This run uses the ASAP7 PDK with modified .lib files. The gates' delay, capacitance and power values were changed, so the results differ from those of the original ASAP7. The other PDK files (.lef, .gds, wire RC) are unchanged.

$ cat config.mk
export PLATFORM = asap7
export DESIGN_NAME = eth_tx_stream_arbiter
export DESIGN_NICKNAME = d
export VERILOG_FILES = /design/src/rtl/eth_tx_stream_arbiter.sv
export SDC_FILE = /design/constraint.sdc
export NUM_CORES = 1
export LEC_CHECK = 0
export ABC_AREA = 0
export BUFFER_PORTS_ARGS = -buffer_cell BUFx4_ASAP7_75t_R
export CAP_MARGIN = 0
export CORE_MARGIN = 0.5
export CORE_UTILIZATION = 37
export CORNER = TC
export CTS_BUF_LIST = BUFx8_ASAP7_75t_R
export DETAILED_ROUTE_END_ITERATION = 10
export PLACE_DENSITY = 0.7
export SKIP_CTS_REPAIR_TIMING = 1
export SYNTH_ARGS = -nofsm -noshare
export SYNTH_HDL_FRONTEND = slang
export SYNTH_SLANG_ARGS = --single-unit
export TC_NLDM_LIB_FILES = /design/modified/asap7sc7p5t_AO_RVT_TT_nldm_211120.lib /design/modified/asap7sc7p5t_INVBUF_RVT_TT_nldm_220122.lib /design/modified/asap7sc7p5t_OA_RVT_TT_nldm_211120.lib /design/modified/asap7sc7p5t_SIMPLE_RVT_TT_nldm_211120.lib /design/modified/asap7sc7p5t_SEQ_RVT_TT_nldm_220123.lib
$ cat constraint.sdc
# times in ps, capacitances in fF
create_clock -name clk -period 560 [get_ports clk]
set_clock_uncertainty 10 [all_clocks]
set_input_delay 112 -clock clk [delete_from_list [all_inputs] [get_ports clk]]
set_output_delay 112 -clock clk [all_outputs]
set_load 5 [all_outputs]
$ cat src/rtl/eth_tx_stream_arbiter.sv
// Purpose : packet-level round-robin arbiter sharing one Avalon-ST TX path between NUM_IN sources.
// Latency : SOP seen in cycle 0, grant in cycle 1, beat on out_valid in cycle 2; one IDLE cycle between packets.
// Backpres: owner in_ready = !out_valid | out_ready (ready latency 0); stray non-SOP beats from non-owners are drained.
module eth_tx_stream_arbiter #(
  parameter int NUM_IN  = 2,
  parameter int DATA_W  = 32,
  parameter int EMPTY_W = 2
) (
  input  logic                      clk,
  input  logic                      reset,
  input  logic [NUM_IN-1:0]         in_valid,
  output logic [NUM_IN-1:0]         in_ready,
  input  logic [NUM_IN*DATA_W-1:0]  in_data,
  input  logic [NUM_IN-1:0]         in_startofpacket,
  input  logic [NUM_IN-1:0]         in_endofpacket,
  input  logic [NUM_IN*EMPTY_W-1:0] in_empty,
  input  logic                      out_ready,
  output logic                      out_valid,
  output logic [DATA_W-1:0]         out_data,
  output logic                      out_startofpacket,
  output logic                      out_endofpacket,
  output logic [EMPTY_W-1:0]        out_empty,
  output logic [NUM_IN-1:0]         grant,
  output logic [NUM_IN-1:0]         err_orphan
);

  localparam int IDX_W = $clog2(NUM_IN);

  typedef enum logic {IDLE, LOCKED} state_t;

  state_t             state;
  logic [IDX_W-1:0]   last;

  logic [NUM_IN-1:0]  req;
  logic [NUM_IN-1:0]  pick_oh;
  logic               pick_found;

  logic               sel_valid;
  logic [DATA_W-1:0]  sel_data;
  logic               sel_sop;
  logic               sel_eop;
  logic [EMPTY_W-1:0] sel_empty;
  logic [IDX_W-1:0]   owner_idx;

  logic               load;
  logic               xfer;
  logic [NUM_IN-1:0]  orphan;

  // Round-robin pick among SOP requesters, searching from the source after the last owner.
  always_comb begin
    req        = in_valid & in_startofpacket;
    pick_found = 1'b0;
    pick_oh    = '0;
    for (int k = 1; k <= NUM_IN; k++) begin
      for (int i = 0; i < NUM_IN; i++) begin
        if (!pick_found && req[i] && (i == (int'(last) + k) % NUM_IN)) begin
          pick_found = 1'b1;
          pick_oh[i] = 1'b1;
        end
      end
    end
  end

  // One-hot select of the owner's beat; grant is all-zero outside LOCKED so nothing is selected in IDLE.
  always_comb begin
    sel_valid = 1'b0;
    sel_data  = '0;
    sel_sop   = 1'b0;
    sel_eop   = 1'b0;
    sel_empty = '0;
    owner_idx = '0;
    for (int i = 0; i < NUM_IN; i++) begin
      if (grant[i]) begin
        sel_valid = in_valid[i];
        sel_data  = in_data[i*DATA_W +: DATA_W];
        sel_sop   = in_startofpacket[i];
        sel_eop   = in_endofpacket[i];
        sel_empty = in_empty[i*EMPTY_W +: EMPTY_W];
        owner_idx = IDX_W'(i);
      end
    end
  end

  // Handshake: owner follows the output stage; non-owner non-SOP beats are swallowed, SOPs are held off.
  always_comb begin
    load     = !out_valid || out_ready;
    orphan   = in_valid & ~in_startofpacket & ~grant;
    in_ready = orphan | (grant & {NUM_IN{load}});
    xfer     = (state == LOCKED) && sel_valid && load;
  end

  // Arbitration FSM together with the registered output stage and orphan flags.
  always_ff @(posedge clk) begin
    if (reset) begin
      state             <= IDLE;
      grant             <= '0;
      last              <= IDX_W'(NUM_IN - 1);
      out_valid         <= 1'b0;
      out_data          <= '0;
      out_startofpacket <= 1'b0;
      out_endofpacket   <= 1'b0;
      out_empty         <= '0;
      err_orphan        <= '0;
    end else begin
      err_orphan <= orphan;

      if (xfer) begin
        out_valid         <= 1'b1;
        out_data          <= sel_data;
        out_startofpacket <= sel_sop;
        out_endofpacket   <= sel_eop;
        out_empty         <= sel_empty;
      end else if (out_ready) begin
        out_valid <= 1'b0;
      end

      case (state)
        IDLE: begin
          if (pick_found) begin
            state <= LOCKED;
            grant <= pick_oh;
          end
        end
        LOCKED: begin
          // Ownership ends on the EOP transfer; mid-packet SOPs from the owner pass straight through.
          if (xfer && sel_eop) begin
            state <= IDLE;
            grant <= '0;
            last  <= owner_idx;
          end
        end
      endcase
    end
  end

  // Ownership is a single source, and exists only while LOCKED.
  assert property (@(posedge clk) disable iff (reset) $onehot0(grant));
  assert property (@(posedge clk) disable iff (reset) ((state == LOCKED) == (grant != '0)));

endmodule

$ cat asap7_excerpts/config.mk
# Some lines of asap7/config.mk
# A value set with ?= is a default, which the design's own settings replace.
export DONT_USE_CELLS          = *x1p*_ASAP7* *xp*_ASAP7*
export DONT_USE_CELLS          += SDF* ICG*
export IO_PLACER_H             ?= M4
export IO_PLACER_V             ?= M5
export PLACE_DENSITY ?= 0.60
export MIN_ROUTING_LAYER       ?= M2
export MIN_CLK_ROUTING_LAYER   ?= M4
export MAX_ROUTING_LAYER       ?= M7
$ cat asap7_excerpts/tech.lef
# Some lines of asap7/lef/asap7_tech_1x_201209.lef
LAYER M1
  TYPE ROUTING ;
  DIRECTION VERTICAL ;
  PITCH 0.036 ;
  WIDTH 0.018 ;
END M1
LAYER M2
  TYPE ROUTING ;
  DIRECTION HORIZONTAL ;
  WIDTH 0.018 ;
  PITCH 0.045 0.036 ;
END M2
LAYER M3
  TYPE ROUTING ;
  DIRECTION VERTICAL ;
  PITCH 0.036 ;
  WIDTH 0.018 ;
END M3
LAYER M4
  TYPE ROUTING ;
  DIRECTION HORIZONTAL ;
  PITCH 0.048 ;
  WIDTH 0.024 ;
END M4
LAYER M5
  TYPE ROUTING ;
  DIRECTION VERTICAL ;
  PITCH 0.048 ;
  WIDTH 0.024 ;
END M5
LAYER M6
  TYPE ROUTING ;
  DIRECTION HORIZONTAL ;
  PITCH 0.064 ;
  WIDTH 0.032 ;
END M6
LAYER M7
  TYPE ROUTING ;
  DIRECTION VERTICAL ;
  PITCH 0.064 ;
  WIDTH 0.032 ;
  TYPE ROUTING ;
  DIRECTION VERTICAL ;
END M7
# Some lines of asap7/lef/asap7sc7p5t_28_R_1x_220121a.lef
SITE asap7sc7p5t
  CLASS CORE ;
  SIZE 0.054 BY 0.270 ;
END asap7sc7p5t
$ cat asap7_excerpts/setRC.tcl
# Some lines of asap7/setRC.tcl
# kohm/um and fF/um, for estimates until the routed wires are extracted.
set_layer_rc -layer M2 -resistance 4.62311E-02 -capacitance 1.84542E-01
set_layer_rc -layer M3 -resistance 3.63251E-02 -capacitance 1.53955E-01
set_layer_rc -layer M4 -resistance 2.03083E-02 -capacitance 1.89434E-01
set_layer_rc -layer M5 -resistance 1.93005E-02 -capacitance 1.71593E-01
set_layer_rc -layer M6 -resistance 1.18619E-02 -capacitance 1.76146E-01
set_layer_rc -layer M7 -resistance 1.25311E-02 -capacitance 1.47030E-01
set_wire_rc -signal -resistance 3.23151E-02 -capacitance 1.73323E-01
set_wire_rc -clock -resistance 5.13971E-02 -capacitance 1.44549E-01
$ cat asap7_excerpts/modified/cells.lib
/* modified .lib: these are not the original PDK's values */
/* Excerpt of the modified library that the flow read. Cells: for some kinds of gate, the type with
   the most total area after synthesis of run 1. It also covers part of the worst setup path after
   synthesis of run 1. Some of that path's arcs have their delay table, with only the index points
   near the path's slews and loads. The other tables are samples, cut to their first index points.
   All files have the units and conditions of the first. Everything else is left out. */
/* /design/modified/asap7sc7p5t_AO_RVT_TT_nldm_211120.lib (modified) */
library (asap7sc7p5t_AO_RVT_TT_nldm_211120) {
  delay_model : table_lookup;
  capacitive_load_unit (1,ff);
  leakage_power_unit : "1pW";
  time_unit : "1ps";
  voltage_unit : "1V";
  nom_voltage : 0.7;
  lu_table_template (delay_template_7x7_x1) {
    variable_1 : input_net_transition;
    variable_2 : total_output_net_capacitance;
  }
  power_lut_template (power_template_7x7_x1) {
    variable_1 : input_transition_time;
    variable_2 : total_output_net_capacitance;
  }
  cell (AO221x1_ASAP7_75t_R) {
    area : 0.1458;
    leakage_power () {
      value : 129.998;
    }
    pin (Y) {
      direction : output;
      function : "(A1 * A2) + (B1 * B2) + (C)";
      timing () {
        related_pin : "A1";
        timing_sense : positive_unate;
        timing_type : combinational;
        cell_rise (delay_template_7x7_x1) {
          index_1 ("5, 10");
          index_2 ("0.72, 1.44, 2.88");
          values ( \
            "32.2642, 37.0592, 45.2805", \
            "34.0797, 38.8705, 47.0911" \
          );
        }
      }
      internal_power () {
        related_pin : "C";
        when : "(!A1 * !A2 * !B1 * !B2)";
        rise_power (power_template_7x7_x1) {
          index_1 ("5, 10, 20");
          index_2 ("0.72, 1.44");
          values ( \
            "0.0881317, 0.0916753", \
            "0.0860142, 0.0894058", \
            "0.0818955, 0.0843035" \
          );
        }
      }
    }
    pin (A1) {
      direction : input;
      capacitance : 0.67955;
      rise_capacitance : 0.669486;
      fall_capacitance : 0.67955;
    }
    pin (A2) {
      direction : input;
      capacitance : 0.630153;
      rise_capacitance : 0.626964;
      fall_capacitance : 0.630153;
    }
    pin (B1) {
      direction : input;
      capacitance : 0.745684;
      rise_capacitance : 0.745409;
      fall_capacitance : 0.745684;
    }
    pin (B2) {
      direction : input;
      capacitance : 0.698334;
      rise_capacitance : 0.698334;
      fall_capacitance : 0.690343;
    }
    pin (C) {
      direction : input;
      capacitance : 0.693588;
      rise_capacitance : 0.684363;
      fall_capacitance : 0.693588;
    }
  }
}
/* /design/modified/asap7sc7p5t_INVBUF_RVT_TT_nldm_220122.lib (modified) */
library (asap7sc7p5t_INVBUF_RVT_TT_nldm_211120) {
  lu_table_template (delay_template_7x7_x1) {
    variable_1 : input_net_transition;
    variable_2 : total_output_net_capacitance;
  }
  cell (BUFx2_ASAP7_75t_R) {
    area : 0.0729;
    leakage_power () {
      value : 137.79;
    }
    pin (Y) {
      direction : output;
      function : "A";
      timing () {
        related_pin : "A";
        timing_sense : positive_unate;
        timing_type : combinational;
        cell_rise (delay_template_7x7_x1) {
          index_1 ("10, 20, 40, 80");
          index_2 ("2.88, 5.76, 11.52");
          values ( \
            "34.6683, 44.2742, 62.2259", \
            "39.8034, 49.1948, 67.1422", \
            "48.4224, 57.9117, 75.936", \
            "60.0413, 69.5994, 87.7205" \
          );
        }
      }
    }
    pin (A) {
      direction : input;
      capacitance : 0.587707;
      rise_capacitance : 0.587707;
      fall_capacitance : 0.587653;
    }
  }
  cell (INVx1_ASAP7_75t_R) {
    area : 0.04374;
    leakage_power () {
      value : 57.2979;
    }
    pin (Y) {
      direction : output;
      function : "!A";
    }
    pin (A) {
      direction : input;
      capacitance : 0.706718;
      rise_capacitance : 0.706718;
      fall_capacitance : 0.706398;
    }
  }
  cell (INVx3_ASAP7_75t_R) {
    area : 0.0729;
    pin (Y) {
      direction : output;
      function : "!A";
      timing () {
        related_pin : "A";
        timing_sense : negative_unate;
        timing_type : combinational;
        cell_rise (delay_template_7x7_x1) {
          index_1 ("20, 40, 80");
          index_2 ("1.44, 2.88, 5.76, 11.52");
          values ( \
            "11.7932, 15.262, 20.68, 29.8691", \
            "15.695, 20.6698, 28.0773, 39.0845", \
            "21.0715, 27.9471, 38.127, 53.4174" \
          );
        }
      }
    }
    pin (A) {
      direction : input;
      capacitance : 2.01422;
      rise_capacitance : 2.01294;
      fall_capacitance : 2.01422;
    }
  }
}
/* /design/modified/asap7sc7p5t_OA_RVT_TT_nldm_211120.lib (modified) */
library (asap7sc7p5t_OA_RVT_TT_nldm_211120) {
  lu_table_template (delay_template_7x7_x1) {
    variable_1 : input_net_transition;
    variable_2 : total_output_net_capacitance;
  }
  power_lut_template (power_template_7x7_x1) {
    variable_1 : input_transition_time;
    variable_2 : total_output_net_capacitance;
  }
  cell (OA211x2_ASAP7_75t_R) {
    area : 0.11664;
    leakage_power () {
      value : 158.446;
    }
    pin (Y) {
      direction : output;
      function : "(A1 * B * C) + (A2 * B * C)";
      timing () {
        related_pin : "A1";
        timing_sense : positive_unate;
        timing_type : combinational;
        cell_rise (delay_template_7x7_x1) {
          index_1 ("5, 10");
          index_2 ("1.44, 2.88, 5.76");
          values ( \
            "41.1577, 47.7078, 58.6438", \
            "43.3622, 49.9204, 60.8434" \
          );
        }
      }
      internal_power () {
        related_pin : "C";
        when : "(!A1 * A2 * B)";
        rise_power (power_template_7x7_x1) {
          index_1 ("5, 10");
          index_2 ("1.44, 2.88, 5.76");
          values ( \
            "0.127716, 0.131911, 0.137271", \
            "0.126378, 0.130668, 0.136396" \
          );
        }
      }
    }
    pin (A1) {
      direction : input;
      capacitance : 0.507616;
      rise_capacitance : 0.502448;
      fall_capacitance : 0.507616;
    }
    pin (A2) {
      direction : input;
      capacitance : 0.537584;
      rise_capacitance : 0.537317;
      fall_capacitance : 0.537584;
    }
    pin (B) {
      direction : input;
      capacitance : 0.409564;
      rise_capacitance : 0.409564;
      fall_capacitance : 0.403051;
    }
    pin (C) {
      direction : input;
      capacitance : 0.420632;
      rise_capacitance : 0.420632;
      fall_capacitance : 0.41169;
    }
  }
}
/* /design/modified/asap7sc7p5t_SIMPLE_RVT_TT_nldm_211120.lib (modified) */
library (asap7sc7p5t_SIMPLE_RVT_TT_nldm_211120) {
  lu_table_template (delay_template_7x7_x1) {
    variable_1 : input_net_transition;
    variable_2 : total_output_net_capacitance;
  }
  cell (AND2x2_ASAP7_75t_R) {
    area : 0.08748;
    leakage_power () {
      value : 188.73;
    }
    pin (Y) {
      direction : output;
      function : "(A * B)";
      timing () {
        related_pin : "A";
        timing_sense : positive_unate;
        timing_type : combinational;
        cell_rise (delay_template_7x7_x1) {
          index_1 ("5, 10");
          index_2 ("1.44, 2.88, 5.76");
          values ( \
            "25.1156, 29.7469, 37.7934", \
            "26.6812, 31.2986, 39.376" \
          );
        }
      }
    }
    pin (A) {
      direction : input;
      capacitance : 0.536492;
      rise_capacitance : 0.536492;
      fall_capacitance : 0.521814;
    }
    pin (B) {
      direction : input;
      capacitance : 0.584217;
      rise_capacitance : 0.583888;
      fall_capacitance : 0.584217;
    }
  }
  cell (NAND2x1_ASAP7_75t_R) {
    area : 0.08748;
    leakage_power () {
      value : 152.363;
    }
    pin (Y) {
      direction : output;
      function : "(!A) + (!B)";
      timing () {
        related_pin : "A";
        timing_sense : negative_unate;
        timing_type : combinational;
        cell_rise (delay_template_7x7_x1) {
          index_1 ("5, 10, 20");
          index_2 ("0.72, 1.44");
          values ( \
            "13.6978, 17.6105", \
            "15.9621, 20.0033", \
            "20.7909, 24.7559" \
          );
        }
      }
    }
    pin (A) {
      direction : input;
      capacitance : 1.26743;
      rise_capacitance : 1.26743;
      fall_capacitance : 1.22108;
    }
    pin (B) {
      direction : input;
      capacitance : 1.26762;
      rise_capacitance : 1.26572;
      fall_capacitance : 1.26762;
    }
  }
  cell (NOR2x1_ASAP7_75t_R) {
    area : 0.08748;
    leakage_power () {
      value : 156.74;
    }
    pin (Y) {
      direction : output;
      function : "(!A * !B)";
      timing () {
        related_pin : "A";
        timing_sense : negative_unate;
        timing_type : combinational;
        cell_rise (delay_template_7x7_x1) {
          index_1 ("5, 10, 20");
          index_2 ("0.72, 1.44, 2.88");
          values ( \
            "13.8642, 18.0554, 26.312", \
            "16.1104, 20.3346, 28.6341", \
            "19.6766, 24.377, 32.7211" \
          );
        }
      }
    }
    pin (A) {
      direction : input;
      capacitance : 1.39189;
      rise_capacitance : 1.3396;
      fall_capacitance : 1.39189;
    }
    pin (B) {
      direction : input;
      capacitance : 1.41388;
      rise_capacitance : 1.41388;
      fall_capacitance : 1.41045;
    }
  }
  cell (OR3x1_ASAP7_75t_R) {
    area : 0.08748;
    leakage_power () {
      value : 145.216;
    }
    pin (Y) {
      direction : output;
      function : "(A) + (B) + (C)";
      timing () {
        related_pin : "A";
        timing_sense : positive_unate;
        timing_type : combinational;
        cell_rise (delay_template_7x7_x1) {
          index_1 ("5, 10, 20");
          index_2 ("0.72, 1.44");
          values ( \
            "19.691, 24.2202", \
            "22.171, 26.6917", \
            "26.426, 30.9576" \
          );
        }
      }
    }
    pin (A) {
      direction : input;
      capacitance : 0.68615;
      rise_capacitance : 0.68615;
      fall_capacitance : 0.683718;
    }
    pin (B) {
      direction : input;
      capacitance : 0.641552;
      rise_capacitance : 0.628422;
      fall_capacitance : 0.641552;
    }
    pin (C) {
      direction : input;
      capacitance : 0.641884;
      rise_capacitance : 0.627529;
      fall_capacitance : 0.641884;
    }
  }
}
/* /design/modified/asap7sc7p5t_SEQ_RVT_TT_nldm_220123.lib (modified) */
library (asap7sc7p5t_SEQ_RVT_TT_nldm_220123) {
  lu_table_template (delay_template_7x7) {
    variable_1 : input_net_transition;
    variable_2 : total_output_net_capacitance;
  }
  power_lut_template (passive_power_template_7x1) {
    variable_1 : input_transition_time;
  }
  cell (DFFHQNx1_ASAP7_75t_R) {
    area : 0.2916;
    leakage_power () {
      value : 245.819;
    }
    pin (QN) {
      direction : output;
      function : "IQN";
      timing () {
        related_pin : "CLK";
        timing_sense : non_unate;
        timing_type : rising_edge;
        cell_fall (delay_template_7x7) {
          index_1 ("5, 10, 20");
          index_2 ("2.88, 5.76");
          values ( \
            "91.954, 111.339", \
            "94.6656, 114.051", \
            "99.7687, 119.159" \
          );
        }
      }
    }
    pin (CLK) {
      direction : input;
      capacitance : 0.536452;
      rise_capacitance : 0.536148;
      fall_capacitance : 0.536452;
      internal_power () {
        when : "(!D * !QN)";
        fall_power (passive_power_template_7x1) {
          index_1 ("5, 10");
          values ( \
            "0.585314, 0.581813" \
          );
        }
      }
    }
    pin (D) {
      direction : input;
      capacitance : 0.631469;
      rise_capacitance : 0.631469;
      fall_capacitance : 0.627948;
    }
    ff (IQN,IQNN) {
      clocked_on : "CLK";
      next_state : "!D";
    }
  }
}
Results with the modified .lib:
Cells and area after synthesis of run 1, for the excerpt's cell types
{"lib_cell": "DFFHQNx1", "count": 43, "total_area_um2": 12.539}
{"lib_cell": "AO221x1", "count": 35, "total_area_um2": 5.103}
{"lib_cell": "OA211x2", "count": 35, "total_area_um2": 4.082}
{"lib_cell": "INVx1", "count": 46, "total_area_um2": 2.012}
{"lib_cell": "BUFx2", "count": 16, "total_area_um2": 1.166}
{"lib_cell": "NAND2x1", "count": 7, "total_area_um2": 0.612}
{"lib_cell": "AND2x2", "count": 4, "total_area_um2": 0.350}
{"lib_cell": "OR3x1", "count": 3, "total_area_um2": 0.262}
{"lib_cell": "NOR2x1", "count": 1, "total_area_um2": 0.087}
{"lib_cell": "INVx3", "count": 1, "total_area_um2": 0.073}
{"lib_cell": "other types (11)", "count": 23, "total_area_um2": 3.003}
{"lib_cell": "all cells", "count": 214, "total_area_um2": 29.291}

Slew, load and delay along the worst setup path after synthesis of run 1
OpenSTA, ideal clock, no wires.
{"block": "synth_path_start", "path_kind": "register -> output", "launch_clock_arrival_ps": 0.0}
{"lib_cell": "DFFHQNx1", "arc": "CLK->QN", "edges": "rise->fall", "in_slew_ps": 0.0, "fanout": 4, "load_cap_fF": 3.91, "arc_delay_ps": 96.2}
{"lib_cell": "INVx3", "arc": "A->Y", "edges": "fall->rise", "in_slew_ps": 64.7, "fanout": 7, "load_cap_fF": 5.55, "arc_delay_ps": 33.6}
{"lib_cell": "BUFx2", "arc": "A->Y", "edges": "rise->rise", "in_slew_ps": 39.0, "fanout": 10, "load_cap_fF": 6.61, "arc_delay_ps": 60.1}
{"lib_cell": "BUFx2", "arc": "A->Y", "edges": "rise->rise", "in_slew_ps": 51.5, "fanout": 10, "load_cap_fF": 6.43, "arc_delay_ps": 63.4}
{"lib_cell": "BUFx2", "arc": "A->Y", "edges": "rise->rise", "in_slew_ps": 50.8, "fanout": 1, "load_cap_fF": 5.00, "arc_delay_ps": 58.5}
{"block": "synth_capture", "t_arrival_ps": 311.9, "required_ps": 438.0, "slack_ps": 126.1}

Results with the modified .lib:
==> results of run 1 <==
[report_power, final]
part	switching, W	leakage [nW]	internal [W]
logic	0.0000214	35.0	0.0000164
registers	0.00000153	10.1	0.0000972
clock network	0.0000308	1.23	0.0000197
[through the flow]
| stage | std cells | setup WS (ps) |
|---|---|---|
| floorplan | 214 | 126 |
| global placement | 381 | 59.2 |
| detailed placement | 381 | 57.1 |
| CTS | 387 | 60.1 |
| global route | 387 | 52.4 |
| finish | 387 | 62.6 |
[cell type report]
type                       instances  area, um2  area share [%]
clock buffer                       5      0.875            2.07
timing repair buffer             123       12.5            29.5
sequential                        43       12.5            29.6
multi-input combinational        104       12.5            29.4
clock inverter                     1     0.0437           0.103
inverter                          47       2.08            4.92
tap                               64       1.87            4.41
[layer usage]
metal	GRT usage [%]	up-vias	part of all wire, %
M5	3.62	0	6.8
M2	18.8	1278	35
M1	-	994	-
M3	15.8	221	45
M4	3.77	63	13
M6	0	0	0
M7	0	-	0
[layout by cell type (no fill, tap or decap)]
master,Yosys,final
OAI21x1,1,1
NOR2x1,1,1
OA211x2,35,35
BUFx4,0,119
AO21x2,1,1
AO221x1,35,35
AND4x1,2,2
BUFx3,0,4
AO22x1,1,1
OA21x2,2,2
OR2x2,2,2
AO21x1,3,3
AND3x1,2,2
INVx1,46,47
DFFHQNx1,43,43
OR3x1,3,3
INVx3,1,1
AOI21x1,3,3
NAND2x1,7,7
AO32x1,2,2
AND2x2,4,4
BUFx8,0,5
[worst max-delay path: stages, from the launching register on]
cell and delay [ps]:
DFFHQNx1 113, INVx3 25, BUFx3 64, AO21x1 44, BUFx4 51
[how the worst max path moves through the flow]
stage               from           end  slack (ps)  cells past startpoint
2_1_floorplan   grant[1]      grant[1]         126                      4
3_3_place_gp   out_ready  out_data[10]          59                      6
3_5_place_dp   out_ready  out_data[10]          57                      6
4_1_cts         grant[1]   in_ready[1]          60                      4
5_1_grt         grant[1]   in_ready[1]          52                      4
6_report        grant[1]   in_ready[1]          63                      4
[flip-flops by register name, summed over array words and instances, names as in the netlist]
register,count
err_orphan,2
out_startofpacket,1
out_empty,2
out_valid,1
state,1
grant,2
last,1
out_data,32
out_endofpacket,1
[cells by family (layout without fill, tap and decap cells)]
family | Yosys count | count (layout) | synth area share (%)
flops | 43 | 43 | 42.8
simple gates | 21 | 21 | 6.37
compound gates | 83 | 83 | 36.1
buf+inv | 67 | 176 | 14.7
==> out/metrics.yaml, run 1 <==
outcome: "completed"
pin_count: 120
grt_setup_unrepaired: "false"
yosys.area.top_type: "DFFHQNx1"
yosys.cell_count.top_type: "INVx1"
synthTopCellsByCount: "INVx1 (46), DFFHQNx1 (43), AO221x1 (35), OA211x2 (35), BUFx2 (16)"
finalHoldViolations: 0
routedWlPerCell_um: 1.75
ys_ff_latch: 43
avgSynthCellArea_um2: 0.137
grt_pass1_wl_mm: 1.08
dp_hpwl_um: 501
viasPerCell: 6.60
dominantRegCellSynth: "DFFHQNx1"
wirelength_um: 679
ys_async_sr_fraction_pct: 0
worstSkewPairLatency_ps: 78
power.leakage_nw: 46.3
cts_tree: "done"
postPlaceCellArea_um2: 41.4
synthesis.area_um2: 29.3
die_w_um: 9.90
clock.fmax_mhz: 2010
critical_path.max_fanout: 18
fp.coreArea_um2: 76.5
grt_pass1_vias: 2440
start_util_pct: 38.3
peakVddDrop_uv: 1190
yosysWarnings: 1
setup_viol_count_final: 0
postRouteAntennaNets: 0
root_buffer: "BUFx8"
dr.pass1.iters: 5
grt.total_usage_pct: 8.53
rows: 32
period_needed_ps: 497
worstSetupPathType: "reg2out"
grt_max_degree: 40
fin_hold_ws_ps: 55.2
cts_buffers: 5
worstMarginPinSlew_ps: 277
drive_gt1_share_pct: 53.6
fin_setup_tns_ps: 0
overflow: 0
r2r_slack_ps: 90
drc: 0
place_congestion: 0.519
final_cell_area_um2: 42.4
vias: 2556
endpoint_kind: "output port"
n_antenna_cell: 0
synth_top_area_share_pct: 42.8
numClockSinks: 43
slew-limit-headroom_pct: 13.6
cts_max_level: 2
critPathArrivalTime_ps: 375
wl_m2_um: 235
syn_inst: 214
drtIter0Drc: 115
fin_nets: 401
reg2reg_to: "out_data[13]"
hold_path_end: "out_valid"
n_fill_cell: 402
syn_to_final_growth_pct: 44.6
hold_path_depth: 2
max-cap-violations: 0
port_buffers: 119
clkTransAtPathRegs_ps: 26
syn-num-nets: 291
p_per_area_nw_per_um2: 4410
power.total_w: 0.000187
die_y_um: 9.90
drv_slew: 0
reg2reg_depth: 5
reg2reg_from: "grant[1]"
wl_m4_um: 90
route.m3.wl_um: 307
die-area_um2: 98.0
clockBufferDepth: 2
hp-class: "in2reg"
period_share_pct: 88.8
synth_area_leaders: "DFFHQNx1 (43%), AO221x1 (17%), OA211x2 (14%), INVx1 (6.9%), BUFx2 (4.0%)"
fin_util_pct: 55.4
worstHoldStart: "reset"
synth_cell_types: 21
worstPathRequired_ps: 438
yosysSeqAreaShare_pct: 42.8
start_kind: "flip-flop"
Note: power is estimated with default switching activity, not from simulation.
==> run 2: changes to the inputs <==
--- a/config.mk
+++ b/config.mk
@@ -11,7 +11,6 @@
 export CORE_MARGIN = 0.5
 export CORE_UTILIZATION = 37
 export CORNER = TC
-export CTS_BUF_LIST = BUFx8_ASAP7_75t_R
 export DETAILED_ROUTE_END_ITERATION = 10
 export PLACE_DENSITY = 0.7
 export SKIP_CTS_REPAIR_TIMING = 1
Results with the modified .lib:
==> out/metrics.yaml, run 2 (synthesized netlist as in run 1, its figures left out) <==
outcome: "completed"
drv_slew: 0  # unchanged
die_w_um: 9.90  # unchanged
numClockSinks: 43  # unchanged
path_cells: "INVx3 > BUFx3 > AO21x1 > BUFx4"
pin_count: 120  # unchanged
die-area_um2: 98.0  # unchanged
critical_path.max_fanout: 18  # unchanged
crit_cells: 4  # unchanged
viasPerCell: 6.70  # +1.4%
drive_gt1_share_pct: 53.9  # +0.31 points
routedWlPerCell_um: 1.75  # unchanged
max-cap-violations: 0  # unchanged
clock.fmax_mhz: 1930  # -4.2%
fp.coreArea_um2: 76.5  # unchanged
worstMarginPinSlew_ps: 279  # +2.31 ps
cts_tree: "done"
period_needed_ps: 519  # +22.1 ps
root_buffer: "BUFx2"
setup_viol_count_final: 0  # unchanged
postRouteAntennaNets: 0  # unchanged
start_util_pct: 38.3  # unchanged
crit_start: "grant[1]"
fin_util_pct: 54.7  # -0.63 points
layout_commonest_cell: "BUFx4"
wirelength_um: 679  # unchanged
fin_setup_tns_ps: 0  # unchanged
dr.pass1.iters: 4  # -1
reg2reg_to: "out_data[13]"
grt_pass1_vias: 2440  # unchanged
grt_max_degree: 40  # unchanged
p_per_area_nw_per_um2: 4120  # -6.6%
slew-limit-headroom_pct: 12.8  # -0.72 points
critPathArrivalTime_ps: 397  # +22 ps
endpoint: "in_ready[1]"
final_cell_area_um2: 41.9  # -1.1%
dp_hpwl_um: 501  # unchanged
crit_slowest_cell: "DFFHQNx1"
mostFrequentLayoutCells: "BUFx4 (119), INVx1 (46), DFFHQNx1 (43)"
worstPathRequired_ps: 438  # about the same
drc: 0  # unchanged
cts_max_level: 2  # unchanged
critPathTopFamily: "buffers and inverters"
fin_nets: 401  # unchanged
start_kind: "flip-flop"
overflow: 0  # unchanged
reg2reg_depth: 5  # unchanged
hp-class: "in2reg"
drtIter0Drc: 124  # +7.8%
clkTransAtPathRegs_ps: 61  # +35 ps
peakVddDrop_uv: 1000  # -16%
grt_pass1_wl_mm: 1.08  # about the same
n_antenna_cell: 0  # unchanged
endpoint_kind: "output port"
worstSkewPairLatency_ps: 89  # +11 ps
power.leakage_nw: 45.5  # -1.8%
max_stage_delay_ps: 125  # +12 ps
path_buf_inv: 3  # unchanged
rows: 32  # unchanged
clockBufferDepth: 2  # unchanged
top_register: "out_data"
postPlaceCellArea_um2: 41.4  # unchanged
port_buffers: 119  # unchanged
r2r_slack_ps: 86  # -4 ps
worstSetupPathType: "reg2out"
grt.total_usage_pct: 8.53  # about the same
syn_to_final_growth_pct: 43.0
period_share_pct: 92.8  # +3.9 points
vias: 2591  # +1.4%
largest_reg_flops: 32  # unchanged
place_congestion: 0.519  # unchanged
finalHoldViolations: 0  # unchanged
grt_setup_unrepaired: "false"
die_y_um: 9.90  # unchanged
reg2reg_from: "grant[1]"
cts_buffers: 5  # unchanged
[run 2: worst min-delay path by stage]
stage / start / to / slack [ps] / cells past startpoint
finish: reset / out_valid / 32 / 2
global route: reset / out_valid / 23 / 2
CTS: reset / out_valid / 28 / 2
detailed placement: grant[0] / err_orphan[0] / 97 / 1
global placement: grant[0] / err_orphan[0] / 97 / 1
floorplan: grant[0] / err_orphan[0] / 90 / 1
[run 2: layer usage]
metal  routed length [um]  vias to the layer above  global-route usage (%)
M1                      -                      994                       -
M2                    244                     1314                    18.8
M3                    300                      222                    15.8
M4                     87                       61                    3.77
M5                     46                        0                    3.62
M6                      0                        0                       0
M7                      0                        -                       0
[run 2: area by class of cell]
class | count | area [um2]
Timing Repair Buffer | 123 | 12.5
Fill cell | 411 | 34.6
Inverter | 47 | 2.08
Sequential cell | 43 | 12.5
Tap cell | 64 | 1.87
Multi-Input combinational cell | 104 | 12.5
Clock buffer | 6 | 0.437
[run 2: per-stage QoR]
step | worst slack (ps) | power, W | hold WS, ps | std cells
after floorplan | 126 | 0.000125 | 90.5 | 214
after global placement | 59.2 | 0.000141 | 96.7 | 381
after detailed placement | 57.1 | 0.000141 | 96.8 | 381
after CTS | 35.5 | 0.000174 | 28.5 | 387
after global routing | 22.3 | 0.000178 | 23.3 | 387
final | 40.5 | 0.000173 | 31.6 | 387
[run 2: power by group]
group          total (W)  leakage, nW  switching, W  internal [W]
Clock          0.0000362        0.413     0.0000293    0.00000695
Combinational  0.0000378         35.0     0.0000214     0.0000164
Sequential     0.0000986         10.1    0.00000153     0.0000970
==> run 3: changes to the inputs <==
--- a/config.mk
+++ b/config.mk
@@ -9,10 +9,12 @@
 export BUFFER_PORTS_ARGS = -buffer_cell BUFx4_ASAP7_75t_R
 export CAP_MARGIN = 0
 export CORE_MARGIN = 0.5
-export CORE_UTILIZATION = 37
+export CORE_UTILIZATION = 47
 export CORNER = TC
 export DETAILED_ROUTE_END_ITERATION = 10
-export PLACE_DENSITY = 0.7
+export PLACE_DENSITY = 0.85
+export RECOVER_POWER = 100
+export SETUP_SLACK_MARGIN = 15.0
 export SKIP_CTS_REPAIR_TIMING = 1
 export SYNTH_ARGS = -nofsm -noshare
 export SYNTH_HDL_FRONTEND = slang
Results with the modified .lib:
==> out/metrics.yaml, run 3 (synthesized netlist as in run 1, its figures left out) <==
outcome: "completed"
n_antenna_cell: 0  # unchanged
place_congestion: 0.529  # +2.1%
wl_m2_um: 213  # -13%
multi_input_area_um2: 12.5  # unchanged
timing.final.ws_setup_ps: 36.5  # -3.98 ps
ff_latch_area_um2: 12.5  # unchanged
layout_commonest_cell: "BUFx4"
path_buf_inv: 2  # -1
drive_gt1_share_pct: 54.0  # +0.14 points
endpoint_kind: "flip-flop"
fin_nets: 400  # -0.25%
cts_tree: "done"
crit_start: "grant[1]"
root_buffer: "BUFx2"
mostFrequentLayoutCells: "BUFx4 (119), INVx1 (46), DFFHQNx1 (43)"
crit_slowest_cell: "DFFHQNx1"
pin_count: 120  # unchanged
worstSetupPathType: "reg2reg"
grt_pass1_wl_mm: 1.03  # -5.1%
overflow: 0  # unchanged
worstPathRequired_ps: 628  # +190 ps
worstHoldStart: "reset"
reg2reg_from: "grant[1]"
max_stage_delay_ps: 124  # about the same
routedWlPerCell_um: 1.71  # -2.6%
p_per_area_nw_per_um2: 4280  # +3.8%
fin_setup_tns_ps: 0  # unchanged
power.leakage_nw: 45.6  # +0.12%
wirelength_um: 653  # -3.8%
viasPerCell: 6.83  # +2.1%
worstMarginPinSlew_ps: 269  # -10.3 ps
grt_setup_unrepaired: "false"
slew-limit-headroom_pct: 16.1  # +3.2 points
start_util_pct: 47.8  # +9.5 points
die-area_um2: 79.1  # -19%
setup_viol_count_final: 0  # unchanged
path_cells: "INVx3 > BUFx2 > OR3x1 > AO221x1 > AND3x1 > AO32x1"
period_needed_ps: 523  # +3.98 ps
n_fill_cell: 345  # -16%
vias: 2610  # +0.73%
worstSkewPairLatency_ps: 92  # +3 ps
power.total_w: 0.000179  # +3.7%
finalHoldViolations: 0  # unchanged
largest_reg_flops: 32  # unchanged
drv_slew: 0  # unchanged
clockBufferDepth: 2  # unchanged
postRouteAntennaNets: 0  # unchanged
cts_buffers: 5  # unchanged
drc: 0  # unchanged
wl_m4_um: 81  # -6.9%
syn_to_final_growth_pct: 42.8
peakVddDrop_uv: 1070  # +6.0%
hp-class: "in2reg"
grt_pass1_vias: 2492  # +2.1%
critPathTopFamily: "buffers and inverters"
critPathArrivalTime_ps: 591  # +194 ps
drtIter0Drc: 110  # -11%
start_kind: "flip-flop"
max-cap-violations: 0  # unchanged
period_share_pct: 93.5  # +0.71 points
die_y_um: 8.89  # -10%
grt_max_degree: 40  # unchanged
route.m3.wl_um: 302  # +0.67%
place_ws_ps: 63.9  # +6.85 ps
numClockSinks: 43  # unchanged
clkTransAtPathRegs_ps: 64  # +4 ps
fp.coreArea_um2: 61.3  # -20%
port_buffers: 119  # unchanged
top_register: "out_data"
die_w_um: 8.89  # -10%
grt.total_usage_pct: 10.2  # +1.7 points
critical_path.max_fanout: 27  # +9
dp_hpwl_um: 487  # -2.8%
clock.fmax_mhz: 1910  # -0.76%
dr.pass1.iters: 4  # unchanged
cts_max_level: 2  # unchanged
fin_util_pct: 68.2  # +14 points
rows: 29  # -9.4%
run 3: final timing paths:
kind	to	slack (ps)	cells after the start
worst max-delay path	grant[0]	37	6
worst min-delay path	state	27	2
worst max register to register	grant[0]	37	6
worst min register to register	err_orphan[1]	92	1
run 3: final cells by class:
type / instances / area share [%]
clock buffer: 8 / 1.60
inverter: 47 / 4.98
multi-input combinational: 104 / 29.8
sequential: 43 / 30.0
tap: 58 / 4.04
timing repair buffer: 122 / 29.6
run 3: per-stage QoR:
stage	instance area (um2)	cells	hold WS, ps
after floorplan	29.3	214	90.5
after global placement	41.2	374	95.3
after detailed placement	41.2	374	96.7
after CTS	41.9	382	24.6
after global routing	41.8	382	19.9
final	41.8	382	27.1
run 3: routing by layer:
metal	global-route usage (%)	up-vias	share of wire (%)
M1	-	994	-
M2	21.3	1321	33
M3	19.5	225	46
M4	4.03	70	12
M5	5.31	0	8.6
M6	0	0	0
M7	0	-	0
run 3: where the power goes:
part	total [W]	internal, W	switching (W)
registers	0.0000987	0.0000971	0.00000154
logic	0.0000377	0.0000162	0.0000214
clock network	0.0000426	0.0000111	0.0000316
